===== src/rtl/mmio_uart_tx.sv =====
// rtl/mmio_uart_tx.sv - memory-mapped UART transmitter with TX FIFO (optional parity: UART_TX_PARITY_EN)
module mmio_uart_tx #(
    parameter logic [31:0] BASE_ADDR    = 32'h1000_0000,
    parameter int          CLKS_PER_BIT = 16,
    parameter int          FIFO_DEPTH   = 8
) (
    input  logic        clk,
    input  logic        rst_n,
    input  logic        wr_en,
    input  logic [31:0] wr_addr,
    input  logic [31:0] wr_data,
    input  logic [3:0]  byte_en,
    input  logic [31:0] rd_addr,
    output logic [31:0] rd_data,
    output logic        txd
);

    localparam int          AW       = $clog2(FIFO_DEPTH);
    localparam logic [15:0] BIT_LAST = 16'(CLKS_PER_BIT - 1);
    localparam logic [AW:0] DEPTH_V  = (AW + 1)'(FIFO_DEPTH);
    localparam logic [31:0] TXDATA_A = BASE_ADDR;
    localparam logic [31:0] STATUS_A = BASE_ADDR + 32'd4;

    typedef enum logic [2:0] {
        IDLE   = 3'd0,
        START  = 3'd1,
        DATA   = 3'd2,
`ifdef UART_TX_PARITY_EN
        PARITY = 3'd3,
`endif
        STOP   = 3'd4
    } state_t;

    state_t      state_q, state_d;
    logic        txd_q, txd_d;
    logic [15:0] bit_cnt_q, bit_cnt_d;
    logic [2:0]  bit_idx_q, bit_idx_d;
    logic [7:0]  shift_q, shift_d;
    logic [AW:0] wr_ptr_q, wr_ptr_d;
    logic [AW:0] rd_ptr_q, rd_ptr_d;
    logic        ovf_q, ovf_d;
    logic [7:0]  mem_q [FIFO_DEPTH];
`ifdef UART_TX_PARITY_EN
    logic        parity_q, parity_d;
`endif

    logic        txdata_wr, status_wr;
    logic        push, pop, ovf_event;
    logic        empty, full, busy, bit_end;
    logic [AW:0] count;
    logic [8:0]  count_ext;
    logic [7:0]  head;
    logic [31:0] status;
    logic        unused_bits;

    // Register decode, FIFO flags and the head-of-queue byte
    always_comb begin
        txdata_wr = wr_en && (wr_addr == TXDATA_A) && byte_en[0];
        status_wr = wr_en && (wr_addr == STATUS_A) && byte_en[0];
        count     = wr_ptr_q - rd_ptr_q;
        count_ext = 9'(count);
        empty     = (wr_ptr_q == rd_ptr_q);
        full      = (count == DEPTH_V);
        head      = mem_q[rd_ptr_q[AW-1:0]];
        busy      = (state_q != IDLE);
        bit_end   = (bit_cnt_q == BIT_LAST);
    end

    // Frame sequencer: decides next state, next txd level and when to pop the FIFO
    always_comb begin
        state_d   = state_q;
        txd_d     = txd_q;
        bit_cnt_d = bit_cnt_q + 16'd1;
        bit_idx_d = bit_idx_q;
        shift_d   = shift_q;
        pop       = 1'b0;
`ifdef UART_TX_PARITY_EN
        parity_d  = parity_q;
`endif
        case (state_q)
            IDLE: begin
                bit_cnt_d = 16'd0;
                txd_d     = 1'b1;
                if (!empty) begin
                    pop     = 1'b1;
                    state_d = START;
                    txd_d   = 1'b0;
                    shift_d = head;
`ifdef UART_TX_PARITY_EN
                    parity_d = ^head;
`endif
                end
            end
            START: begin
                if (bit_end) begin
                    state_d   = DATA;
                    bit_cnt_d = 16'd0;
                    bit_idx_d = 3'd0;
                    txd_d     = shift_q[0];
                end
            end
            DATA: begin
                if (bit_end) begin
                    bit_cnt_d = 16'd0;
                    if (bit_idx_q == 3'd7) begin
`ifdef UART_TX_PARITY_EN
                        state_d = PARITY;
                        txd_d   = parity_q;
`else
                        state_d = STOP;
                        txd_d   = 1'b1;
`endif
                    end else begin
                        bit_idx_d = bit_idx_q + 3'd1;
                        shift_d   = {1'b0, shift_q[7:1]};
                        txd_d     = shift_q[1];
                    end
                end
            end
`ifdef UART_TX_PARITY_EN
            PARITY: begin
                if (bit_end) begin
                    state_d   = STOP;
                    bit_cnt_d = 16'd0;
                    txd_d     = 1'b1;
                end
            end
`endif
            STOP: begin
                if (bit_end) begin
                    bit_cnt_d = 16'd0;
                    if (!empty) begin
                        // Chain straight into the next start bit
                        pop     = 1'b1;
                        state_d = START;
                        txd_d   = 1'b0;
                        shift_d = head;
`ifdef UART_TX_PARITY_EN
                        parity_d = ^head;
`endif
                    end else begin
                        state_d = IDLE;
                        txd_d   = 1'b1;
                    end
                end
            end
            default: begin
                state_d   = IDLE;
                txd_d     = 1'b1;
                bit_cnt_d = 16'd0;
            end
        endcase
    end

    // FIFO pointer and sticky overflow update; a pop frees the slot for a same-cycle push
    always_comb begin
        push      = txdata_wr && (!full || pop);
        ovf_event = txdata_wr && full && !pop;
        ovf_d     = ovf_event || (ovf_q && !(status_wr && wr_data[3]));
        wr_ptr_d  = wr_ptr_q + (AW + 1)'(push);
        rd_ptr_d  = rd_ptr_q + (AW + 1)'(pop);
    end

    // Sequencer, FIFO pointer and flag registers
    always_ff @(posedge clk) begin
        if (!rst_n) begin
            state_q   <= IDLE;
            txd_q     <= 1'b1;
            bit_cnt_q <= 16'd0;
            bit_idx_q <= 3'd0;
            shift_q   <= 8'd0;
            wr_ptr_q  <= '0;
            rd_ptr_q  <= '0;
            ovf_q     <= 1'b0;
`ifdef UART_TX_PARITY_EN
            parity_q  <= 1'b0;
`endif
        end else begin
            state_q   <= state_d;
            txd_q     <= txd_d;
            bit_cnt_q <= bit_cnt_d;
            bit_idx_q <= bit_idx_d;
            shift_q   <= shift_d;
            wr_ptr_q  <= wr_ptr_d;
            rd_ptr_q  <= rd_ptr_d;
            ovf_q     <= ovf_d;
`ifdef UART_TX_PARITY_EN
            parity_q  <= parity_d;
`endif
        end
    end

    // FIFO storage; contents need no reset because the pointers define validity
    always_ff @(posedge clk) begin
        if (rst_n && push) begin
            mem_q[wr_ptr_q[AW-1:0]] <= wr_data[7:0];
        end
    end

    // Load path: STATUS is live, TXDATA and unmapped addresses read as zero
    always_comb begin
        status  = {16'b0, count_ext[7:0], 4'b0, ovf_q, empty, full, busy};
        rd_data = (rd_addr == STATUS_A) ? status : 32'd0;
    end

    assign txd         = txd_q;
    assign unused_bits = ^{wr_data[31:8], byte_en[3:1], count_ext[8]};

endmodule


===== config.mk =====
export PLATFORM = asap7
export DESIGN_NAME = mmio_uart_tx
export DESIGN_NICKNAME = d
export VERILOG_FILES = /design/src/rtl/mmio_uart_tx.sv
export SDC_FILE = /design/constraint.sdc
export NUM_CORES = 1
export LEC_CHECK = 0
export BUFFER_PORTS_ARGS = -buffer_cell BUFx2_ASAP7_75t_R
export CORE_MARGIN = 1.2
export CORE_UTILIZATION = 30
export CORNER = BC
export DETAILED_ROUTE_END_ITERATION = 8
export HOLD_SLACK_MARGIN = 2.0
export SLEW_MARGIN = 5
export SYNTH_ARGS = -nofsm -noshare
export SYNTH_HDL_FRONTEND = slang
export SYNTH_SLANG_ARGS = --single-unit
export TNS_END_PERCENT = 1

===== constraint.sdc =====
# times in ps, capacitances in fF
create_clock -name clk -period 540 [get_ports clk]
set_clock_uncertainty 5 [all_clocks]
set_input_delay 162 -clock clk [delete_from_list [all_inputs] [get_ports clk]]
set_output_delay 162 -clock clk [all_outputs]
set_load 1 [all_outputs]

Word level (Yosys, flattened, before mapping)
Memories as Yosys holds them, arrays and structs flattened. A register that Yosys moved wholly into a read port is not among the register bits.
Cells that the tools add are included.
W data, S select, Z words.
{"block": "word_totals", "regBits": 40, "ram_bits": 64, "in_bits": 103, "out_inout_bits": 33, "word_cells": 86, "memories": 1}
{"block": "op_classes", "add_sub_neg": 5, "eq_ne": 16, "n_mux": 29, "bitwise_logic": 2, "reduce_logical": 25}
{"memory": "mem_q", "depth": 8, "word_bits": 8, "read_ports": 1, "rd_ports_with_merged_regs": 1, "write_ports": 1, "line": "42", "source": "logic [7:0] mem_q [FIFO_DEPTH];"}
{"cell": "$eq A32 B29 Y1 const B", "n": 3}
{"cell": "$mux W8", "n": 4}
{"cell": "$mux W3", "n": 9}
{"cell": "$pmux W8 S3", "n": 1}
{"cell": "$add A16 B1 Y16 const B", "n": 1}
{"cell": "$eq A16 B4 Y1 const B", "n": 1}
{"cell": "$mux W12", "n": 1}
{"cell": "$ne A2 B2 Y1 const B", "n": 6}
{"cell": "$pmux W3 S4", "n": 1}
{"cell": "$logic_and A1 B1 Y1", "n": 10}
{"cell": "$mux W1", "n": 10}
{"cell": "$add A4 B1 Y4", "n": 2}
{"cell": "$reduce_and A4 Y1", "n": 2}
{"cell": "$eq A3 B3 Y1 const B", "n": 2}
{"cell": "$pmux W3 S2", "n": 1}
{"cell": "$reduce_bool A3 Y1", "n": 2}
{"cell": "$reduce_or A3 Y1", "n": 2}
{"cell": "$reduce_and A5 Y1", "n": 1}
{"cell": "$eq A4 B4 Y1", "n": 1}
{"cell": "$eq A4 B4 Y1 const B", "n": 1}
{"cell": "$pmux W1 S4", "n": 1}
{"cell": "$sub A4 B4 Y4", "n": 1}
{"cell": "$add A3 B1 Y3 const B", "n": 1}
{"cell": "$eq A3 B1 Y1 const B", "n": 1}
{"cell": "other kinds (8)", "n": 12}

Depth between registers and ports, before layout
Gate-level depths: netlist of the first run.
{"block": "logic_depth", "ltp_word": 9, "ltp_mapped": 15, "depth_no_buf": 10}

Least setup slack after synthesis of the first run
OpenSTA, ideal clock, no wires.
{"block": "synth_path", "path_type": "input -> output", "start": "input rd_addr[4]", "end": "output rd_data[1]", "arrival_ps": 296.1, "required_time_ps": 373.0, "slack_ps": 76.9, "cell_stages": 6, "n_path_buf": 1, "path_cell_list": "OR4x1 -> OR5x1 -> OR4x1 -> BUFx2 -> NOR2x1 -> AND2x2"}
{"block": "synth_via", "elab_chain_cells": 2}
{"item": "start: declaration", "line": "13", "source": "input logic [31:0] rd_addr,"}
{"item": "$eq A32 B29 Y1", "line": "203", "source": "rd_data = (rd_addr == STATUS_A) ? status : 32'd0;"}
{"item": "$mux W12", "line": "203"}
{"item": "end: declaration", "line": "14", "source": "output logic [31:0] rd_data,"}
No other way between the ends.

Worst setup path after layout of the first run
{"block": "layout_path", "start": "input rd_addr[4]", "end": "output rd_data[2]"}
The elaborated chain is that of the path after synthesis.

==> qor.log, run 1 <==
[outcome] status complete, no violations
[worst_setup_path] CP Class in2out
[worst_setup_path] buffering stage count on the worst path with inverters included 3
[floorplan] core region area 273 sq um
[job] count of maximum capacitance violations 0
[timing] number of endpoints failing setup at the final stage 0
[final_layout] nets@finish 845
[floorplan] width of the die 19.1 um
[clocking] Resized cells post-CTS 0
[routing] detail-routed via count per cell 6.77
[floorplan] I/O pin count 136
[synthesis] cell count after synthesis 684
[floorplan] die height 19.1 um
[global_routing] gr ovfl total 0
[clocking] total setup buffers inserted after CTS 0
[global_routing] global-route wire length before repair 2750 um
[timing] setup slack after layout 39.7 ps
[worst_setup_path] element type at the critical path start primary input
[final_layout] FF/Latch Area 30.3 sq um
[global_routing] vias in the first global route 5414
[worst_setup_path] critical path, cell by cell BUFx2 > OR4x1 > OR5x1 > OR4x1 > BUFx3 > NOR2x1 > BUFx2
[power_and_ir_drop] sw power 0.286 mW
[synthesis] async set or reset register ratio after synthesis 0%
[global_routing] pin count of the biggest net entering global routing 67
[floorplan] die area 364 sq um
[timing] Fmax achieved 2.00 GHz
[timing] Tcrit/Tclk final 92.7%
[worst_setup_path] R2R cell count 8
[clocking] Clock H-tree levels 3
[worst_setup_path] highest cell delay on the worst timing path 48 ps
[worst_setup_path] maximum fanout count along the critical path 6
[floorplan] standard-cell rows 61
[synthesis] mean instance size in the synthesized netlist 0.122 sq um
[routing] post-detailed-route DRC marker count 0
[power_and_ir_drop] internal power component 0.495 mW
[placed_design] number of cells after detailed placement 851
[power_and_ir_drop] combinational group share of total power 35.1%
[clocking] clock sink count 104
[timing] clock period minus final worst setup slack 500 ps
[final_layout] signed area change from the synthesized netlist to the final layout 9.13%
[power_and_ir_drop] Power Density 8580 nW/um^2
[routing] Routed Wire Length 1760 um
[hold_path] Worst Hold Class reg2reg
[routing] average wire length per cell after detail routing 2.03 um
[clocking] maximum count of clock buffers along a single path 2
[worst_setup_path] required time at the worst-slack endpoint 373 ps
[timing] actual transition at the worst max-transition pin 182 ps
[final_layout] fraction of final layout cells sized beyond drive strength 1 34.8%
[synthesis] yosys synthesis warning count 1
[routing] routed via count 5866
[final_layout] multi-input gate area in the final layout 43.7 sq um
[final_layout] count of antenna diodes in the layout 0
[clocking] master cell of the clock root buffer BUFx4
[power_and_ir_drop] leakage power 62.1 nW
[global_routing] GRT Resource Usage Total 5.86%
[timing] Pins Over Slew Limit 0
[final_layout] Finished Layout Cells 867
[floorplan] starting density of the core 30.5%
[power_and_ir_drop] net switching share of the total power 36.6%
[synthesis] post-synth cell types 36
[placed_design] HPWL reported at the end of detailed placement 1230 um
[synthesis] sequential share of the synthesized area 36.4%
[power_and_ir_drop] relative contribution of sequential cells to total power 42.6%
[final_layout] final core area utilization 33.3%
[clocking] CTS Buf Count 9
[timing] setup repair after global routing missed its margin no
[placed_design] buffers added on ports 84
[worst_setup_path] family of cells with the greatest summed delay on the critical path simple AND/OR/NAND/NOR gates
[placed_design] Setup WS pre-CTS 36.8 ps
[power_and_ir_drop] relative contribution of the clock network to total power 22.3%
[routing] number of iterations in the first detailed-routing pass 4
[timing] total negative slack for setup checks 0 ps
[final_layout] number of inserted filler cells in the final layout 1284
[worst_setup_path] library cell contributing the largest single delay on the critical path OR4x1
[hold_path] Hold Path Stages 1
[placed_design] last weighted congestion value of the routability-driven placer 0.530
[clocking] clock insertion delay at the later pin of the skew report 55 ps
[worst_setup_path] Crit. End Element output pin
[synthesis] synthesized area 83.4 sq um
[clocking] hold buffer count at CTS 0
[worst_setup_path] stages on the worst setup path 7
[routing] initial drt markers 120
[worst_setup_path] signal arrival time at the worst endpoint 333 ps
[power_and_ir_drop] worst supply voltage drop on vdd 3.21 mV
[clocking] clock slew at reported path FFs 26 ps
[routing] post-route antenna net violation count 0
[synthesis] flip-flop cell with the highest count after synthesis DFFHQNx1
[timing] final hold violation count 0
[synthesis] synthesis-stage register bit count 104
[clocking] CTS tree done
[timing] Relative slew margins 43.0%
-- layout make-up --
cell class | instances | area share, %
Clock buffer | 9 | 1.01
Clock inverter | 7 | 1.31
Inverter | 85 | 4.09
Multi-Input combinational cell | 428 | 48.1
Sequential cell | 104 | 33.4
Tap cell | 122 | 3.91
Tie cell | 24 | 1.15
Timing Repair Buffer | 88 | 7.12
-- state kept, by name (all words and copies together) (netlist names) --
name / count
mem_q: 64
wr_ptr_q: 4
state_q: 3
ovf_q: 1
bit_idx_q: 3
txd: 1
rd_ptr_q: 4
shift_q: 8
bit_cnt_q: 16
-- worst paths after layout --
check,start,end,slack [ps]
worst max-delay path,rd_addr[4],rd_data[2],40
worst min register to register,bit_idx_q[2],bit_idx_q[2],31
worst min-delay path,bit_idx_q[2],bit_idx_q[2],31
worst max register to register,rd_ptr_q[0],ovf_q,148
-- power groups by stage --
stage | combinational [mW] | sequential [mW] | clock [mW]
floorplan | 0.258 | 0.340 | 0
global placement | 0.272 | 0.345 | 0
detailed placement | 0.271 | 0.345 | 0
CTS | 0.272 | 0.333 | 0.176
global route | 0.287 | 0.334 | 0.185
finish | 0.274 | 0.332 | 0.174
-- layer usage --
| layer | up-vias | wire length (um) | global-route usage [%] |
|---|---|---|---|
| M7 | - | 0 | 0 |
| M1 | 2385 | - | - |
| M2 | 3191 | 776 | 14.1 |
| M3 | 239 | 795 | 10.9 |
| M4 | 51 | 131 | 1.80 |
| M5 | 0 | 56 | 1.93 |
| M6 | 0 | 0 | 0 |
-- per-stage QoR --
step	total power [mW]	cell area (sq um)	hold slack [ps]
3_5_place_dp	0.616	88.9	30.6
2_1_floorplan	0.598	84.4	29.3
5_1_grt	0.805	91.0	33.3
6_report	0.780	91.0	31.4
3_3_place_gp	0.616	88.9	30.6
4_1_cts	0.781	91.0	31.3
-- cells in the mapped netlist (4+ instances only) --
cell type | count | area share [%]
DFFHQNx1 | 104 | 36
INVx1 | 85 | 4.5
AO21x1 | 73 | 7.7
OA21x2 | 66 | 8.1
BUFx2 | 54 | 4.7
NAND2x1 | 54 | 5.7
AND3x1 | 38 | 4.0
OA211x2 | 38 | 5.3
OR3x1 | 32 | 3.4
NOR2x1 | 23 | 2.4
AND2x2 | 14 | 1.5
OR4x1 | 12 | 1.5
AND4x1 | 10 | 1.2
XOR2x2 | 10 | 1.9
NAND2x2 | 8 | 1.4
OR2x2 | 7 | 0.73
AOI21x1 | 6 | 0.84
OR5x1 | 6 | 0.84
BUFx3 | 5 | 0.52
NOR3x1 | 5 | 0.96
OAI21x1 | 5 | 0.70
AND5x1 | 4 | 0.56
-- cells in the final DEF, fill, tap and decap left out --
cell type,synthesis,routed
OR5x1,6,6
INVx8,0,1
FAx1,2,2
NAND2x2,8,8
NAND3x1,2,2
AOI22x1,1,1
INVx1,85,85
XNOR2x2,3,3
AOI211x1,2,2
AND5x2,3,3
XOR2x2,10,10
AND2x2,14,14
DFFHQNx1,104,103
OA21x2,66,66
AND4x1,10,10
OR4x2,1,1
NOR3x1,5,5
DFFHQNx2,0,1
AO21x1,73,72
BUFx3,5,4
AOI21x1,6,6
OR3x1,32,32
OAI21x1,5,5
TIELOx1,1,24
BUFx4,0,9
INVx5,0,1
AND3x1,38,38
OA211x2,38,38
INVx3,0,1
AO21x2,1,2
NAND2x1,54,54
INVx6,0,2
AO31x2,1,1
AND2x4,1,1
OR4x1,12,12
NOR2x1,23,23
CKINVDCx8,0,2
AND5x1,4,4
BUFx2,54,84
OR2x2,7,7
-- cells by family (layout without fill, tap and decap cells) --
logic type | count (synthesis) | in the layout | share of synthesized area (%)
other | 1 | 24 | 0.0525
AO/OA/AOI/OAI | 193 | 193 | 23.6
XOR/XNOR | 13 | 13 | 2.50
flip-flops | 104 | 104 | 36.4
AND/OR/NAND/NOR | 220 | 220 | 25.8
buffers and inverters | 151 | 189 | 11.1
adder cells (fa/ha/maj) | 2 | 2 | 0.490
Power figures use the tool's default switching activity.
==> inputs of run 2 (changes only) <==
--- a/config.mk
+++ b/config.mk
@@ -7,10 +7,11 @@
 export LEC_CHECK = 0
 export BUFFER_PORTS_ARGS = -buffer_cell BUFx2_ASAP7_75t_R
 export CORE_MARGIN = 1.2
-export CORE_UTILIZATION = 30
+export CORE_UTILIZATION = 43
 export CORNER = BC
 export DETAILED_ROUTE_END_ITERATION = 8
 export HOLD_SLACK_MARGIN = 2.0
+export PLACE_DENSITY = 0.71
 export SLEW_MARGIN = 5
 export SYNTH_ARGS = -nofsm -noshare
 export SYNTH_HDL_FRONTEND = slang
==> qor.log, run 2 (same netlist as run 1, synthesis figures left out) <==
[floorplan] width of the die 16.3 um
[routing] detail-routed via count per cell 6.87
[final_layout] fraction of final layout cells sized beyond drive strength 1 34.7%
[floorplan] die area 266 sq um
[routing] post-route antenna net violation count 0
[worst_setup_path] flop-to-flop setup slack 166 ps
[final_layout] multi-input gate area in the final layout 43.7 sq um
[clocking] hold buffer count at CTS 0
[worst_setup_path] stages on the worst setup path 7
[worst_setup_path] critical path, cell by cell BUFx2 > OR4x1 > OR5x1 > OR4x1 > NOR2x1 > AND2x2 > BUFx2
[worst_setup_path] Worst Setup EP rd_data[1]
[clocking] CTS Buf Count 9
[worst_setup_path] highest cell delay on the worst timing path 51 ps
[timing] Relative slew margins 45.7%
[worst_setup_path] element type at the critical path start primary input
[worst_setup_path] family of cells with the greatest summed delay on the critical path simple AND/OR/NAND/NOR gates
[power_and_ir_drop] internal power component 0.530 mW
[floorplan] die height 16.3 um
[final_layout] number of inserted filler cells in the final layout 1010
[power_and_ir_drop] net switching share of the total power 34.1%
[routing] post-detailed-route DRC marker count 0
[timing] setup repair after global routing missed its margin no
[global_routing] GRT Resource Usage Total 7.41%
[worst_setup_path] required time at the worst-slack endpoint 373 ps
[timing] Fmax achieved 2.02 GHz
[worst_setup_path] signal arrival time at the worst endpoint 329 ps
[timing] actual transition at the worst max-transition pin 174 ps
[power_and_ir_drop] combinational group share of total power 33.9%
[timing] final hold violation count 0
[power_and_ir_drop] post-layout power 0.804 mW
[floorplan] core region area 191 sq um
[floorplan] standard-cell rows 51
[clocking] Resized cells post-CTS 0
[final_layout] FF/Latch Area 30.3 sq um
[power_and_ir_drop] Power Density 8870 nW/um^2
[clocking] maximum count of clock buffers along a single path 2
[routing] average wire length per cell after detail routing 1.91 um
[clocking] master cell of the clock root buffer BUFx4
[routing] Routed Wire Length 1620 um
[worst_setup_path] R2R cell count 8
[final_layout] highest-count cells in the layout ignoring fill and taps 103 x DFFHQNx1, 85 x INVx1, 84 x BUFx2, 72 x AO21x1, 66 x OA21x2
[global_routing] pin count of the biggest net entering global routing 67
[timing] total negative slack for setup checks 0 ps
[clocking] clock sink count 104
[worst_setup_path] buffering stage count on the worst path with inverters included 2
[power_and_ir_drop] leakage power 62.5 nW
[final_layout] count of antenna diodes in the layout 0
[power_and_ir_drop] relative contribution of sequential cells to total power 41.3%
[power_and_ir_drop] worst supply voltage drop on vdd 2.73 mV
[final_layout] nets@finish 844
[global_routing] gr ovfl total 0
[global_routing] global-route wire length before repair 2580 um
[clocking] CTS tree done
[routing] initial drt markers 149
[hold_path] Worst Hold Class reg2reg
[timing] clock period minus final worst setup slack 496 ps
[worst_setup_path] R2R Path Start rd_ptr_q[0]
[floorplan] starting density of the core 43.6%
[timing] Pins Over Slew Limit 0
[power_and_ir_drop] relative contribution of the clock network to total power 24.8%
[placed_design] last weighted congestion value of the routability-driven placer 0.554
[global_routing] vias in the first global route 5366
[clocking] total setup buffers inserted after CTS 0
[routing] routed via count 5810
[worst_setup_path] endpoint of the worst-slack reg-to-reg timing path mem_q[1][7]
[clocking] clock insertion delay at the later pin of the skew report 52 ps
[floorplan] I/O pin count 136
[worst_setup_path] Setup crit start rd_addr[4]
[clocking] Clock H-tree levels 3
[timing] Tcrit/Tclk final 91.9%
[placed_design] HPWL reported at the end of detailed placement 1170 um
[power_and_ir_drop] sw power 0.274 mW
[worst_setup_path] Crit. End Element output pin
[routing] number of iterations in the first detailed-routing pass 3
[final_layout] commonest non-fill, non-tap cell in the layout DFFHQNx1
[worst_setup_path] maximum fanout count along the critical path 7
[worst_setup_path] CP Class in2out
[worst_setup_path] library cell contributing the largest single delay on the critical path OR4x1
[final_layout] max FFs per register 64
[timing] number of endpoints failing setup at the final stage 0
[outcome] status complete, no violations
[job] count of maximum capacitance violations 0
[placed_design] buffers added on ports 84
[final_layout] signed area change from the synthesized netlist to the final layout 8.75%
[clocking] clock slew at reported path FFs 23 ps
## run 2: changes by cell type in the layout (fill, tap and decap cells not counted), sizes merged
| cell | delta |
|---|---|
| BUF | +2 |
| INV | -2 |
| CKINVDC | -1 |
## run 2: through the flow
stage	hold WS [ps]	std cells	area, sq um	utilization (%)	worst slack [ps]
finish	31.4	846	90.6	47.4	43.8
global route	32.3	846	90.6	47.4	38.6
detailed placement	31.0	830	88.2	46.2	43.3
floorplan	29.3	707	84.4	-	76.9
CTS	31.7	846	90.6	47.4	43.1
global placement	30.8	830	88.2	46.2	43.6
## run 2: routing by layer
metal	part of all wire [%]	routed length [um]	track usage (%)
M7	0	0	0
M6	0	0	0
M5	2.4	39	2.01
M4	11	177	2.88
M3	45	731	13.8
M2	41	669	17.6
## run 2: power groups by stage
| stage | Combinational, mW | Clock, mW | Sequential (mW) |
|---|---|---|---|
| after global placement | 0.270 | 0 | 0.344 |
| after floorplan | 0.258 | 0 | 0.340 |
| final | 0.272 | 0.200 | 0.332 |
| after detailed placement | 0.270 | 0 | 0.344 |
| after global routing | 0.285 | 0.209 | 0.333 |
| after CTS | 0.271 | 0.200 | 0.332 |
## run 2: cell type report
class,instances,share of cell area [%]
Clock buffer,12,1.88
Clock inverter,4,0.772
Inverter,85,4.10
Multi-Input combinational cell,428,48.2
Sequential cell,104,33.5
Tap cell,102,3.28
Tie cell,24,1.16
Timing Repair Buffer,87,7.11
## run 2: worst min-delay path by stage
stage                       startpoint           end  slack [ps]  cells past startpoint
after detailed placement  bit_idx_q[2]  bit_idx_q[2]          31                      1
after global routing      bit_idx_q[2]  bit_idx_q[2]          32                      1
after floorplan           bit_idx_q[2]  bit_idx_q[2]          29                      1
after global placement    bit_idx_q[2]  bit_idx_q[2]          31                      1
final                     bit_idx_q[2]  bit_idx_q[2]          31                      1
after CTS                 bit_idx_q[2]  bit_idx_q[2]          32                      1
